`src/rtl/pipe_hazard_ctrl.sv`:
```
// pipe_hazard_ctrl: front-end hazard/sequencing control with held mispredict replay and perf counters
module pipe_hazard_ctrl #(
    parameter int XLEN  = 32,
    parameter int CNT_W = 32
) (
    input  logic             clk,
    input  logic             rst,
    input  logic [4:0]       id_rs1,
    input  logic [4:0]       id_rs2,
    input  logic             id_use_rs1,
    input  logic             id_use_rs2,
    input  logic [4:0]       ex_rd,
    input  logic             ex_mem_read,
    input  logic             ex_mispredict,
    input  logic [XLEN-1:0]  ex_target,
    input  logic             imem_ready,
    input  logic             dmem_ready,
    output logic             pc_en,
    output logic             redirect_valid,
    output logic [XLEN-1:0]  redirect_pc,
    output logic             if_id_en,
    output logic             if_id_flush,
    output logic             id_ex_en,
    output logic             id_ex_flush,
    output logic [CNT_W-1:0] stall_cycles,
    output logic [CNT_W-1:0] flush_events
);
    typedef enum logic [1:0] {RUN, FREEZE, FREEZE_PEND} state_t;
    state_t state;
    logic [XLEN-1:0] pend_pc;
    logic load_use, pend, freeze, redirect, stall_lu, stall_im;
    assign load_use = ex_mem_read && ex_rd != 5'd0 &&
                      ((id_use_rs1 && id_rs1 == ex_rd) || (id_use_rs2 && id_rs2 == ex_rd));
    assign pend = state == FREEZE_PEND;
    // every decision is gated by rst so all outputs read 0 while reset is held
    always_comb begin
        freeze         = !rst && !dmem_ready;
        redirect       = !rst && dmem_ready && (pend || ex_mispredict);
        stall_lu       = !rst && dmem_ready && !redirect && load_use;
        stall_im       = !rst && dmem_ready && !redirect && !load_use && !imem_ready;
        pc_en          = !rst && !freeze && !stall_lu && !stall_im;
        if_id_en       = !rst && !freeze && !stall_lu;
        if_id_flush    = redirect || stall_im;
        id_ex_en       = !rst && !freeze;
        id_ex_flush    = redirect || stall_lu;
        redirect_valid = redirect;
        redirect_pc    = redirect ? (pend ? pend_pc : ex_target) : '0;
    end
    always_ff @(posedge clk or posedge rst) begin
        if (rst) begin
            state        <= RUN;
            pend_pc      <= '0;
            stall_cycles <= '0;
            flush_events <= '0;
        end else begin
            if (!dmem_ready) begin
                if (!pend && ex_mispredict) begin
                    pend_pc <= ex_target;
                    state   <= FREEZE_PEND;
                end else if (!pend) begin
                    state <= FREEZE;
                end
            end else begin
                state <= RUN;
            end
            if (!pc_en && stall_cycles != '1)
                stall_cycles <= stall_cycles + CNT_W'(1);
            if (redirect_valid && flush_events != '1)
                flush_events <= flush_events + CNT_W'(1);
        end
    end
endmodule

```
`config.mk`:
```
export PLATFORM = ihp-sg13g2
export DESIGN_NAME = pipe_hazard_ctrl
export DESIGN_NICKNAME = d
export VERILOG_FILES = /design/src/rtl/pipe_hazard_ctrl.sv
export SDC_FILE = /design/constraint.sdc
export NUM_CORES = 1
export LEC_CHECK = 0
export BUFFER_PORTS_ARGS = -buffer_cell sg13g2_buf_2
export CAP_MARGIN = 20
export CORE_ASPECT_RATIO = 0.9
export CORE_MARGIN = 22
export CORE_UTILIZATION = 40
export DETAILED_ROUTE_END_ITERATION = 10
export GPL_ROUTABILITY_DRIVEN = 0
export HOLD_SLACK_MARGIN = 0.05
export PLACE_DENSITY_LB_ADDON = 0.1
export REMOVE_ABC_BUFFERS = 1
export SLEW_MARGIN = 40
export SYNTH_ARGS = -nofsm -noshare
export SYNTH_HDL_FRONTEND = slang
export SYNTH_SLANG_ARGS = --single-unit
```
`constraint.sdc`:
```
create_clock -name clk -period 3.98 [get_ports clk]
set_input_delay 0.597 -clock clk [delete_from_list [all_inputs] [get_ports clk]]
set_output_delay 0.597 -clock clk [all_outputs]
set_load 0.005 [all_outputs]
```
[Word level (Yosys, flattened, before mapping)]
Cells that the tools add are included.
Word-level totals
  register bits after elaboration: 98
  input port bits: 55
  output and inout port bits: 102
  logic and storage cells: 51
Cells by class
  $add $sub $neg: 2
  equality and inequality tests: 6
  multiplexer cells: 5
  bitwise gates (word level): 1
  reduce and logical (&&, ||, !) cells: 33
Operators with widths (number)
  $add 32x1->32 const B: 2
  $mux 32: 2
  $ne 32x32->1 const B: 2
  $logic_and 1x1->1: 17
  $eq 5x5->1: 2
  $logic_not 1->1: 10
  $mux 2: 3
  $reduce_bool 5->1: 1
  $logic_or 1x1->1: 4
  $ne 3x2->1 const B: 1
  $eq 2x2->1 const B: 1
  $reduce_and 2->1: 1
  $not 1->1: 1

[Depth between registers and ports, before layout]
Gate-level depths: netlist of run 1.
  word-level depth: 11
  depth in mapped cells: 10

[Worst setup path before layout of run 1]
No wires, ideal clock.
  path type: input-to-output
  from: in rst
  to: out redirect_pc[10]
  arrival time: 2883 ps
  required time: 3383 ps
  slack: 500 ps
  stages on the path: 7
  buffers on the path: 2
  cells stage by stage: inv_1 > nand2_1 > inv_1 > o21ai_1 > buf_4 > buf_1 > a21oi_1
Between the ends
  longest elaborated chain between the ends: 4
Ends and longest elaborated chain
  start: declaration: line 7  | input logic rst,
  $logic_not 1->1 (no source line)
  $logic_and 1x1->1 (2 in series): line 38  | redirect = !rst && dmem_ready && (pend || ex_mispredict);
  $mux 32: line 47  | redirect_pc = redirect ? (pend ? pend_pc : ex_target) : '0;
  end: declaration: line 20  | output logic [XLEN-1:0] redirect_pc,
No other way between the ends.

[Worst setup path after layout of run 1]
  from: in rst
  to: out redirect_pc[8]
Same word-level chain as after synthesis.

==> results of run 1 <==
-- layout make-up --
cell class              count  area (µm²)
repair buffers            198        1724
flip-flops and latches     98        4801
clock buffers              17       749.3
multi-input cells         349        3897
inverters                  18       97.98
fillers                  1265       10810
clock inverters            14       76.20
-- cells in the final DEF (no fill, tap or decap), types with 17 or more instances in the layout --
cell type and instances:
a21oi_1 37, and2_1 17, buf_1 40, buf_2 158
dfrbpq_1 98, inv_1 32, mux2_1 35, nand2_1 78
nand3_1 18, nand4_1 30, xnor2_1 48, xor2_1 19
-- power by group through the flow --
stage	Combinational [mW]	Clock, mW	Sequential (mW)
finish	0.238	0.911	1.54
global route	0.265	0.968	1.55
CTS	0.244	0.930	1.54
detailed placement	0.244	0	1.55
global placement	0.240	0	1.55
floorplan	0.134	0	1.54
-- flip-flops by register name (all words and copies together) (netlist names) --
name / cells
pend_pc: 32
state: 2
flush_events: 32
stall_cycles: 32
-- per-stage QoR --
stage          util (%)  area [µm²]  hold slack (ns)  std cells
2_1_floorplan         -        8796           0.2721        465
3_3_place_gp      47.49       10520           0.2794        663
3_5_place_dp      47.49       10520           0.2815        663
4_1_cts           51.21       11350           0.2896        694
5_1_grt           51.21       11350           0.2976        694
6_report          51.21       11350           0.2893        694
-- worst min-delay path by stage --
stage / startpoint / endpoint / slack, ns / cells after the start
3_3_place_gp: flush_events[11]$_DFFE_PP0P_ / flush_events[11]$_DFFE_PP0P_ / 0.28 / 1
5_1_grt: flush_events[11]$_DFFE_PP0P_ / flush_events[11]$_DFFE_PP0P_ / 0.30 / 1
2_1_floorplan: flush_events[26]$_DFFE_PP0P_ / flush_events[26]$_DFFE_PP0P_ / 0.27 / 1
3_5_place_dp: flush_events[11]$_DFFE_PP0P_ / flush_events[11]$_DFFE_PP0P_ / 0.28 / 1
6_report: flush_events[11]$_DFFE_PP0P_ / flush_events[11]$_DFFE_PP0P_ / 0.29 / 1
4_1_cts: flush_events[11]$_DFFE_PP0P_ / flush_events[11]$_DFFE_PP0P_ / 0.29 / 1
-- metal layers --
metal | vias to the layer above | share of wire, % | track usage (%)
Metal2 | 1703 | 52 | 16.08
Metal4 | 0 | 0.18 | 0
Metal1 | 2161 | - | -
Metal5 | - | 0 | 0
Metal3 | 12 | 48 | 11.85
-- kinds of logic (layout without fill, tap and decap cells) --
kind of cell | count (synthesis) | in the layout | synth area share (%)
AND/OR/NAND/NOR | 198 | 198 | 20.27
flip-flops | 98 | 98 | 52.89
XOR/XNOR | 67 | 67 | 10.71
AO/OA/AOI/OAI | 49 | 49 | 4.957
buffers and inverters | 47 | 247 | 4.178
multiplexers | 35 | 35 | 6.996
==> impl_summary.log, run 1 <==
[metrics] max-slew violation count: 0
[metrics] Largest stage delay, worst path: 0.20 ns
[metrics] clock-pin slew reported for the worst setup and hold paths after clock tree synthesis: 0.03 ns
[metrics] reg2reg end: stall_cycles[3]$_DFFE_PP0P_
[metrics] first-pass iteration count of the detailed router: 4
[metrics] result of the run: finished, violations left
[metrics] setup repair bufs after CTS: 0
[metrics] number of max-fanout violations in the final report: 1
[metrics] CP Depth: 10
[metrics] DRC viols: 0
[metrics] number of buffers added on ports: 156
[metrics] classification of the worst-slack hold path: register to register
[metrics] starting density of the core: 40.97%
[metrics] register-to-register setup slack: 2.04 ns
[metrics] final layout net count: 737
[metrics] count of final hold-check violations: 0
[metrics] antenna violation net count after detailed routing: 0
[metrics] clock sink count: 98
[metrics] Yosys reg bits: 98
[metrics] main flop type after synthesis: dfrbpq_1
[metrics] number of setup violations in the final report: 0
[metrics] list of most frequent post-synthesis cells: dfrbpq_1, nand2_1, xnor2_1
[metrics] row count: 37
[metrics] number of buffers created by CTS: 17
[metrics] Reg2Reg Launch Point: stall_cycles[2]$_DFFE_PP0P_
[metrics] Metal2 routed wirelength after detailed routing: 9900 µm
[metrics] die extent in y: 186.9 µm
[metrics] cell family contributing the most delay on the critical path: buffers and inverters
[metrics] min setup slack post-route: 1.568 ns
[metrics] Worst Path Arrival: 1.81 ns
[metrics] total routing resource utilization after global routing: 6.855%
[metrics] Max rail drop VDD: 0.002815 V
[metrics] largest net degree at the start of global routing: 17
[metrics] number of top-level design ports: 157
[metrics] top fanout value on the critical path: 8
[metrics] leakage power figure: 744.9 nW
[metrics] type of the setup path with the least slack: input pin to output pin
[metrics] max frequency: 414.6 MHz
[metrics] number of DRC violations after detailed-routing iteration 0: 115
[metrics] post-cts gate resize count: 0
[metrics] Mean Syn Cell Area: 18.38 µm²
[metrics] depth of the CTS H-tree: 4
[metrics] count of warnings emitted by yosys: 1
[metrics] number of diodes: 0
[metrics] worst-skew pair later-pin latency: 0.30 ns
[metrics] Cell Pwr Density: 237.0 nW/µm²
[metrics] vias after detailed routing: 3,876
[metrics] violations in the final reports: max-fanout violations
[metrics] signed area change from the synthesized netlist to the final layout: 24.98%
[metrics] unrepaired setup endpoints after global routing: no
[metrics] clock tree from TritonCTS: done
[metrics] sum of net half-perimeters after detailed placement: 15,530 µm
[metrics] Worst Path Buf+Inv: 7
[metrics] Critical-path top delay cell: buf_1
[metrics] Well Taps: 0
[metrics] WL Metal3: 9227 µm
[metrics] floorplan core area: 22,150 µm²
[metrics] initial antenna violation count: 0
[metrics] die area: 37,900 µm²
[metrics] via count normalized by instance count: 5.585
[metrics] critical path capture point: redirect_pc[8]
[metrics] CP endpoint kind: output pin
[metrics] endpoint required time on the critical path: 3.38 ns
[metrics] most numerous cell in the Yosys netlist: dfrbpq_1
[metrics] fraction of power consumed by the clock network: 33.9%
[metrics] die width: 202.8 µm
[metrics] aggregate routed wire length: 19,160 µm
[metrics] share of layout cells above drive strength 1: 26.22%
[metrics] number of max-cap violations: 0
[metrics] post-synth top area cell: dfrbpq_1
[metrics] register area share after synthesis: 52.89%
[metrics] final clock period utilization by the worst path: 60.60%
[metrics] fin crit period: 2.412 ns
[metrics] portion of total power attributed to combinational logic: 8.8%
[metrics] post-DR wirelength/cell: 27.61 µm
[metrics] worst slew margin relative to its limit: 75.27%
[metrics] critical-path cell list: buf_2 -> inv_1 -> nand2_1 -> inv_1 -> o21ai_1 -> buf_1 -> buf_1 -> buf_1 -> a21oi_1 -> buf_2
[metrics] switching power share of the total: 17.36%
[metrics] most area-consuming cells after synthesis: dfrbpq_1, xnor2_1, mux2_1
[metrics] total overflow reported by the global router: 0
[metrics] Worst Reg2Reg Path Length in Cells: 8
[metrics] startpoint kind of the worst setup timing path: input pin
[metrics] number of distinct standard cells referenced by the synthesized netlist: 31
[metrics] Cell Area, Synth: 9077 µm²
[metrics] Root Driver: buf_8
[metrics] worst clock skew on the final layout: 0.007663 ns
[metrics] summed negative setup slack over all endpoints: 0 ns
[metrics] cell type with the highest occurrence count on the critical path: buf_1
[metrics] Tot Pwr: 2.689 mW
[metrics] length of routed Metal4 wiring: 35 µm
[metrics] actual transition at the worst max-transition pin: 0.6202 ns
[metrics] portion of synthesized cell area occupied by the leading cell type: 52.89%
[metrics] count of hold-fix buffers inserted at cts: 0
[metrics] maximum buffer depth of the clock tree: 2
[metrics] Int Pwr: 2.222 mW
[metrics] Psw: 466.9 µW
[metrics] count of mapped cells out of synthesis: 494
[metrics] via count of the first global-routing pass: 4,269
[metrics] sequential power share: 57.3%
[metrics] first-pass GRT wire length: 29,590 µm
[metrics] DP Worst Slack: 1.536 ns
[metrics] worst setup path startpoint: rst
(Power assumes the default switching activity.)
==> run 2, diff against run 1 <==
- ABC_AREA: not set -> 1
- clock period: 3.98 -> 2.5 ns (I/O delays scaled with it)
==> impl_summary.log, run 2 <==
[metrics] final clock period utilization by the worst path: 101.3%
[metrics] post-DR wirelength/cell: 24.79 µm
[metrics] number of distinct standard cells referenced by the synthesized netlist: 27
[metrics] violations in the final reports: max-fanout violations, negative setup slack
[metrics] die area: 39,420 µm²
[metrics] clock tree from TritonCTS: done
[metrics] unrepaired setup endpoints after global routing: yes
[metrics] number of DRC violations after detailed-routing iteration 0: 172
[metrics] final layout net count: 875
[metrics] number of fill cells: 1,329
[metrics] number of top-level design ports: 157
[metrics] Root Driver: buf_8
[metrics] Cell Pwr Density: 352.3 nW/µm²
[metrics] post-route cell area: 12,320 µm²
[metrics] first-pass iteration count of the detailed router: 4
[metrics] worst clock skew on the final layout: 0.005252 ns
[metrics] CP endpoint kind: register
[metrics] number of max-cap violations: 0
[metrics] fin crit period: 2.532 ns
[metrics] total routing resource utilization after global routing: 6.950%
[metrics] Well Taps: 0
[metrics] count of hold-fix buffers inserted at cts: 0
[metrics] starting density of the core: 40.85%
[metrics] count of final hold-check violations: 0
[metrics] Reg2Reg Launch Point: flush_events[0]$_DFFE_PP0P_
[metrics] Largest stage delay, worst path: 0.20 ns
[metrics] vias after detailed routing: 4,521
[metrics] number of setup violations in the final report: 1
[metrics] result of the run: finished, violations left
[metrics] main flop type after synthesis: dfrbpq_1
[metrics] aggregate routed wire length: 20,630 µm
[metrics] register-to-register setup slack: -0.03 ns
[metrics] Cell Count Post-Placement: 766
[metrics] commonest non-fill, non-tap cell in the layout: buf_2
[metrics] largest net degree at the start of global routing: 17
[metrics] row count: 38
[metrics] number of diodes: 0
[metrics] worst-skew pair later-pin latency: 0.30 ns
[metrics] maximum buffer depth of the clock tree: 2
[metrics] signed area change from the synthesized netlist to the final layout: 29.04%
[metrics] die width: 206.9 µm
[metrics] DRC viols: 0
[metrics] clock-pin slew reported for the worst setup and hold paths after clock tree synthesis: 0.03 ns
[metrics] top fanout value on the critical path: 4
[metrics] actual transition at the worst max-transition pin: 0.3919 ns
[metrics] floorplan core area: 23,370 µm²
[metrics] via count of the first global-routing pass: 4,754
[metrics] Yosys reg bits: 98
[metrics] most numerous cell in the Yosys netlist: nand2_1
[metrics] Mean Syn Cell Area: 16.60 µm²
[metrics] classification of the worst-slack hold path: input pin to register
[metrics] min setup slack post-route: -0.03177 ns
[metrics] initial antenna violation count: 0
[metrics] worst setup path startpoint: flush_events[0]$_DFFE_PP0P_
[metrics] register area share after synthesis: 50.29%
[metrics] most area-consuming cells after synthesis: dfrbpq_1, nand2_1, xnor2_1
[metrics] cell type with the highest occurrence count on the critical path: buf_1
[metrics] number of buffers added on ports: 156
[metrics] max-slew violation count: 0
[metrics] total overflow reported by the global router: 0
[metrics] count of mapped cells out of synthesis: 575
[metrics] sum of net half-perimeters after detailed placement: 16,450 µm
[metrics] type of the setup path with the least slack: register to register
[metrics] Worst Path Arrival: 2.70 ns
[metrics] post-synth top area cell: dfrbpq_1
[metrics] placed instance area: 11,090 µm²
[metrics] depth of the CTS H-tree: 4
[metrics] leading registers by flop count: flush_events (32), pend_pc (32), stall_cycles (32)
[metrics] antenna violation net count after detailed routing: 0
[metrics] summed negative setup slack over all endpoints: -0.03177 ns
[metrics] number of buffers created by CTS: 17
[metrics] commonest cells after routing, fill and taps aside: buf_2, nand2_1, dfrbpq_1
[metrics] max frequency: 395.0 MHz
[metrics] Worst Reg2Reg Path Length in Cells: 31
[metrics] worst slew margin relative to its limit: 84.37%
[metrics] Cell Area, Synth: 9547 µm²
[metrics] critical path capture point: flush_events[8]$_DFFE_PP0P_
[metrics] Final Instance Count excl. Fillers: 832
[metrics] via count normalized by instance count: 5.434
[metrics] reg2reg end: flush_events[8]$_DFFE_PP0P_
[metrics] Max rail drop VDD: 0.003446 V
[metrics] portion of synthesized cell area occupied by the leading cell type: 50.29%
[metrics] leakage power figure: 769.6 nW
[metrics] first-pass GRT wire length: 31,140 µm
[metrics] startpoint kind of the worst setup timing path: register
[metrics] endpoint required time on the critical path: 2.66 ns
[metrics] clock sink count: 98
[metrics] count of warnings emitted by yosys: 1
[metrics] Critical-path top delay cell: dfrbpq_2
[metrics] die extent in y: 190.6 µm
[metrics] share of layout cells above drive strength 1: 26.32%
[metrics] number of max-fanout violations in the final report: 1
[metrics] list of most frequent post-synthesis cells: nand2_1, dfrbpq_1, xnor2_1
[run 2: kinds of logic (layout without fill, tap and decap cells)]
family | count (synthesis) | in the layout | share of synthesized area, %
compound gates | 82 | 82 | 7.963
flops | 98 | 98 | 50.29
simple gates | 232 | 232 | 20.60
buf+inv | 75 | 332 | 6.594
mux | 31 | 31 | 5.891
xor+xnor | 57 | 57 | 8.666
[run 2: worst min-delay path by stage]
stage,start,endpoint,depth (start not counted)
global placement,stall_cycles[12]$_DFFE_PP0P_,stall_cycles[12]$_DFFE_PP0P_,1
global route,dmem_ready,state[1]$_DFFE_PP0P_,2
floorplan,pend_pc[31]$_DFFE_PP0P_,pend_pc[31]$_DFFE_PP0P_,2
finish,dmem_ready,state[1]$_DFFE_PP0P_,2
detailed placement,stall_cycles[12]$_DFFE_PP0P_,stall_cycles[12]$_DFFE_PP0P_,1
CTS,dmem_ready,state[1]$_DFFE_PP0P_,2
[run 2: worst max-delay path: cells and delay by family, from the launching register on]
family,cells,cell delay (ns)
buffers and inverters,22,1.48
and+or+nand+nor,7,0.53
DFF,1,0.20
AOI/OAI and AO/OA,1,0.11
xor gates and xnor gates,1,0.10
[run 2: final cells by class]
class | count | area, µm² | share of cell area (%)
clock inverters | 14 | 76.20 | 0.6186
flip-flops and latches | 98 | 4805 | 39.00
inverters | 47 | 257.6 | 2.091
repair buffers | 254 | 2304 | 18.70
multi-input cells | 402 | 4128 | 33.51
clock buffers | 17 | 749.3 | 6.082
[run 2: where the power goes]
group | internal, mW | total (mW) | switching, mW
Sequential | 2.34 | 2.43 | 0.0845
Clock | 0.974 | 1.45 | 0.475
Combinational | 0.242 | 0.461 | 0.219
[run 2: metrics by stage]
stage | hold WS (ns) | util (%) | power (mW) | worst slack (ns)
after global placement | 0.2851 | 47.44 | 2.878 | 0.1260
after detailed placement | 0.2815 | 47.44 | 2.885 | 0.05266
after global routing | 0.2090 | 52.71 | 4.502 | -0.2092
final | 0.2212 | 52.71 | 4.340 | -0.03177
after floorplan | 0.2687 | - | 2.680 | -0.4410
after CTS | 0.2102 | 50.97 | 4.353 | 0.04724
[run 2: repair_timing]
item / 4_1_cts / 5_1_grt
endpoints found under the hold margin: 0 / 0
setup buffers: 0 / 36
setup endpoints to repair: 0 / 51
gates resized for setup: 0 / 24
[run 2: per-layer routing]
layer | up-vias | wire [µm] | share of wire (%) | track usage, %
Metal5 | - | 0 | 0 | 0
Metal3 | 54 | 9460 | 46 | 12.00
Metal2 | 2005 | 10890 | 53 | 16.22
Metal1 | 2462 | - | - | -
Metal4 | 0 | 284 | 1.4 | 0.01124
==> run 3, diff against run 2 <==
- clock period: 2.5 -> 2.8 ns (I/O delays scaled with it)
==> impl_summary.log, run 3 (synthesis gave the netlist of run 2 again) <==
[metrics] result of the run: finished, violations left
[metrics] violations in the final reports: max-fanout violations
[metrics] max frequency: 398.1 MHz
[metrics] max-slew violation count: 0
[metrics] maximum buffer depth of the clock tree: 2
[metrics] commonest non-fill, non-tap cell in the layout: buf_2
[metrics] Well Taps: 0
[metrics] hold path endpoint: state[0]$_DFFE_PP0P_
[metrics] actual transition at the worst max-transition pin: 0.2711 ns
[metrics] number of stages on the worst hold path: 2
[metrics] number of top-level design ports: 157
[metrics] final-layout worst hold slack: 0.2647 ns
[metrics] commonest cells after routing, fill and taps aside: buf_2, nand2_1, dfrbpq_1
[metrics] fin crit period: 2.512 ns
[metrics] number of setup violations in the final report: 0
[metrics] Hold Crit Start: dmem_ready
[metrics] first-pass iteration count of the detailed router: 4
[metrics] Largest stage delay, worst path: 0.23 ns
[metrics] first-pass GRT wire length: 30,610 µm
[metrics] final layout net count: 844
[metrics] depth of the CTS H-tree: 4
[metrics] Max rail drop VDD: 0.003747 V
[metrics] unrepaired setup endpoints after global routing: no
[metrics] post-DR wirelength/cell: 24.71 µm
[metrics] Psw: 680.8 µW
[metrics] leading registers by flop count: flush_events (32), pend_pc (32), stall_cycles (32)
[metrics] cell family contributing the most delay on the critical path: simple AND/OR/NAND/NOR gates
[metrics] Worst Reg2Reg Path Length in Cells: 22
[metrics] reg2reg end: flush_events[18]$_DFFE_PP0P_
[metrics] total overflow reported by the global router: 0
[metrics] summed negative setup slack over all endpoints: 0 ns
[metrics] Worst Path Arrival: 2.69 ns
[metrics] via count normalized by instance count: 5.402
[metrics] placed instance area: 11,000 µm²
[metrics] Root Driver: buf_8
[metrics] classification of the worst-slack hold path: input pin to register
[metrics] register-to-register setup slack: 0.29 ns
[metrics] initial antenna violation count: 0
[metrics] CP endpoint kind: register
[metrics] top fanout value on the critical path: 8
[metrics] largest net degree at the start of global routing: 17
[metrics] starting density of the core: 40.85%
[metrics] floorplan core area: 23,370 µm²
[metrics] endpoint required time on the critical path: 2.98 ns
[metrics] Critical-path top delay cell: dfrbpq_1
[metrics] die area: 39,420 µm²
[metrics] portion of total power attributed to combinational logic: 9.9%
[metrics] number of diodes: 0
[metrics] via count of the first global-routing pass: 4,626
[metrics] number of max-fanout violations in the final report: 1
[metrics] vias after detailed routing: 4,327
[metrics] post-route cell area: 11,920 µm²
[metrics] die extent in y: 190.6 µm
[metrics] Tot Pwr: 3.838 mW
[metrics] clock-pin slew reported for the worst setup and hold paths after clock tree synthesis: 0.03 ns
[metrics] number of DRC violations after detailed-routing iteration 0: 126
[metrics] critical-path cell list: nand2_2 -> nor2_2 -> nand2_2 -> nor2b_2 -> nand2_2 -> nor2b_2 -> nand2_2 -> nor2_2 -> nand2_2 -> nor2_2 -> nand2_2 -> nor3_2 -> nand4_1 -> nor3_2 -> nand4_1 -> nor3_2 -> nand3_1 -> nand2_1 -> buf_2 -> buf_1 -> nand2_1 -> o21ai_1
[metrics] count of final hold-check violations: 0
[metrics] number of buffers added on ports: 156
[metrics] row count: 38
[metrics] signed area change from the synthesized netlist to the final layout: 24.88%
[metrics] fraction of power consumed by the clock network: 33.7%
[metrics] sum of net half-perimeters after detailed placement: 16,300 µm
[metrics] startpoint kind of the worst setup timing path: register
[metrics] clock sink count: 98
[metrics] number of buffers created by CTS: 17
[metrics] switching power share of the total: 17.74%
[metrics] sequential power share: 56.4%
[metrics] clock tree from TritonCTS: done
[metrics] die width: 206.9 µm
[metrics] share of layout cells above drive strength 1: 26.34%
[metrics] Reg2Reg Launch Point: flush_events[0]$_DFFE_PP0P_
[metrics] Worst Path Buf+Inv: 2
[metrics] worst-skew pair later-pin latency: 0.31 ns
[metrics] leakage power figure: 774.9 nW
[metrics] Cell Pwr Density: 321.9 nW/µm²
[metrics] type of the setup path with the least slack: register to register
[metrics] worst clock skew on the final layout: 0.01069 ns
[metrics] DRC viols: 0
[metrics] antenna violation net count after detailed routing: 0
[metrics] final clock period utilization by the worst path: 89.71%
[metrics] Int Pwr: 3.156 mW
[metrics] number of max-cap violations: 0
[metrics] worst slew margin relative to its limit: 89.19%
[metrics] cell type with the highest occurrence count on the critical path: nand2_2
[metrics] total routing resource utilization after global routing: 6.841%
[metrics] aggregate routed wire length: 19,800 µm
==> run 3: cell types whose count changed in the layout (fill, tap and decap cells not counted), sizes merged <==
cell | previous run | this run
buf | 271 | 240
==> run 3: worst max-delay path by stage <==
| stage | depth (start not counted) | startpoint | endpoint | slack (ns) |
|---|---|---|---|---|
| final | 22 | flush_events[0]$_DFFE_PP0P_ | flush_events[18]$_DFFE_PP0P_ | 0.29 |
| after global routing | 22 | flush_events[1]$_DFFE_PP0P_ | flush_events[18]$_DFFE_PP0P_ | 0.006 |
| after CTS | 16 | stall_cycles[0]$_DFFE_PP0P_ | stall_cycles[6]$_DFFE_PP0P_ | 0.11 |
| after detailed placement | 16 | stall_cycles[0]$_DFFE_PP0P_ | stall_cycles[6]$_DFFE_PP0P_ | 0.11 |
| after global placement | 16 | stall_cycles[0]$_DFFE_PP0P_ | stall_cycles[10]$_DFFE_PP0P_ | 0.21 |
| after floorplan | 13 | stall_cycles[0]$_DFFE_PP0P_ | stall_cycles[0]$_DFFE_PP0P_ | -0.14 |
==> run 3: area by class of cell <==
| cell class | count | area, µm² |
|---|---|---|
| clock buffers | 17 | 749.3 |
| clock inverters | 14 | 76.20 |
| fillers | 1400 | 11450 |
| inverters | 47 | 257.6 |
| multi-input cells | 402 | 4117 |
| flip-flops and latches | 98 | 4801 |
| repair buffers | 223 | 1921 |
==> run 3: power groups by stage <==
| stage | registers (mW) | logic, mW | clock network (mW) |
|---|---|---|---|
| 2_1_floorplan | 2.18 | 0.216 | 0 |
| 4_1_cts | 2.17 | 0.388 | 1.32 |
| 3_3_place_gp | 2.18 | 0.380 | 0 |
| 5_1_grt | 2.18 | 0.426 | 1.37 |
| 3_5_place_dp | 2.18 | 0.387 | 0 |
| 6_report | 2.17 | 0.379 | 1.29 |
==> run 3: layer usage <==
layer | up-vias | wire [µm] | GRT usage (%)
Metal3 | 23 | 9266 | 11.39
Metal5 | - | 0 | 0
Metal1 | 2401 | - | -
Metal2 | 1903 | 10440 | 16.48
Metal4 | 0 | 86 | 0.02249
==> run 3: worst reg2reg max path, stage by stage (launching register included) <==
cell	delay [ns]
dfrbpq_1	0.23
nand2_2	0.08
nor2_2	0.08
nand2_2	0.07
nor2b_2	0.08
nand2_2	0.08
nor2b_2	0.08
nand2_2	0.07
nor2_2	0.08
nand2_2	0.07
nor2_2	0.09
nand2_2	0.09
nor3_2	0.12
nand4_1	0.16
nor3_2	0.13
nand4_1	0.14
nor3_2	0.13
nand3_1	0.12
nand2_1	0.07
buf_2	0.13
buf_1	0.16
nand2_1	0.08
o21ai_1	0.05
==> run 3: what timing repair did <==
action / CTS / global route
setup buffers: 0 / 11
endpoints found under the setup margin: 0 / 52
resized for setup: 0 / 8
hold buffers: 0 / 0
==> run 3: per-stage QoR <==
stage / worst slack [ns] / util, % / instances
final: 0.2881 / 51.01 / 801
after global routing: 0.006357 / 51.01 / 801
after CTS: 0.1112 / 50.61 / 790
after detailed placement: 0.1051 / 47.07 / 759
after global placement: 0.2103 / 47.07 / 759
after floorplan: -0.1410 / - / 547
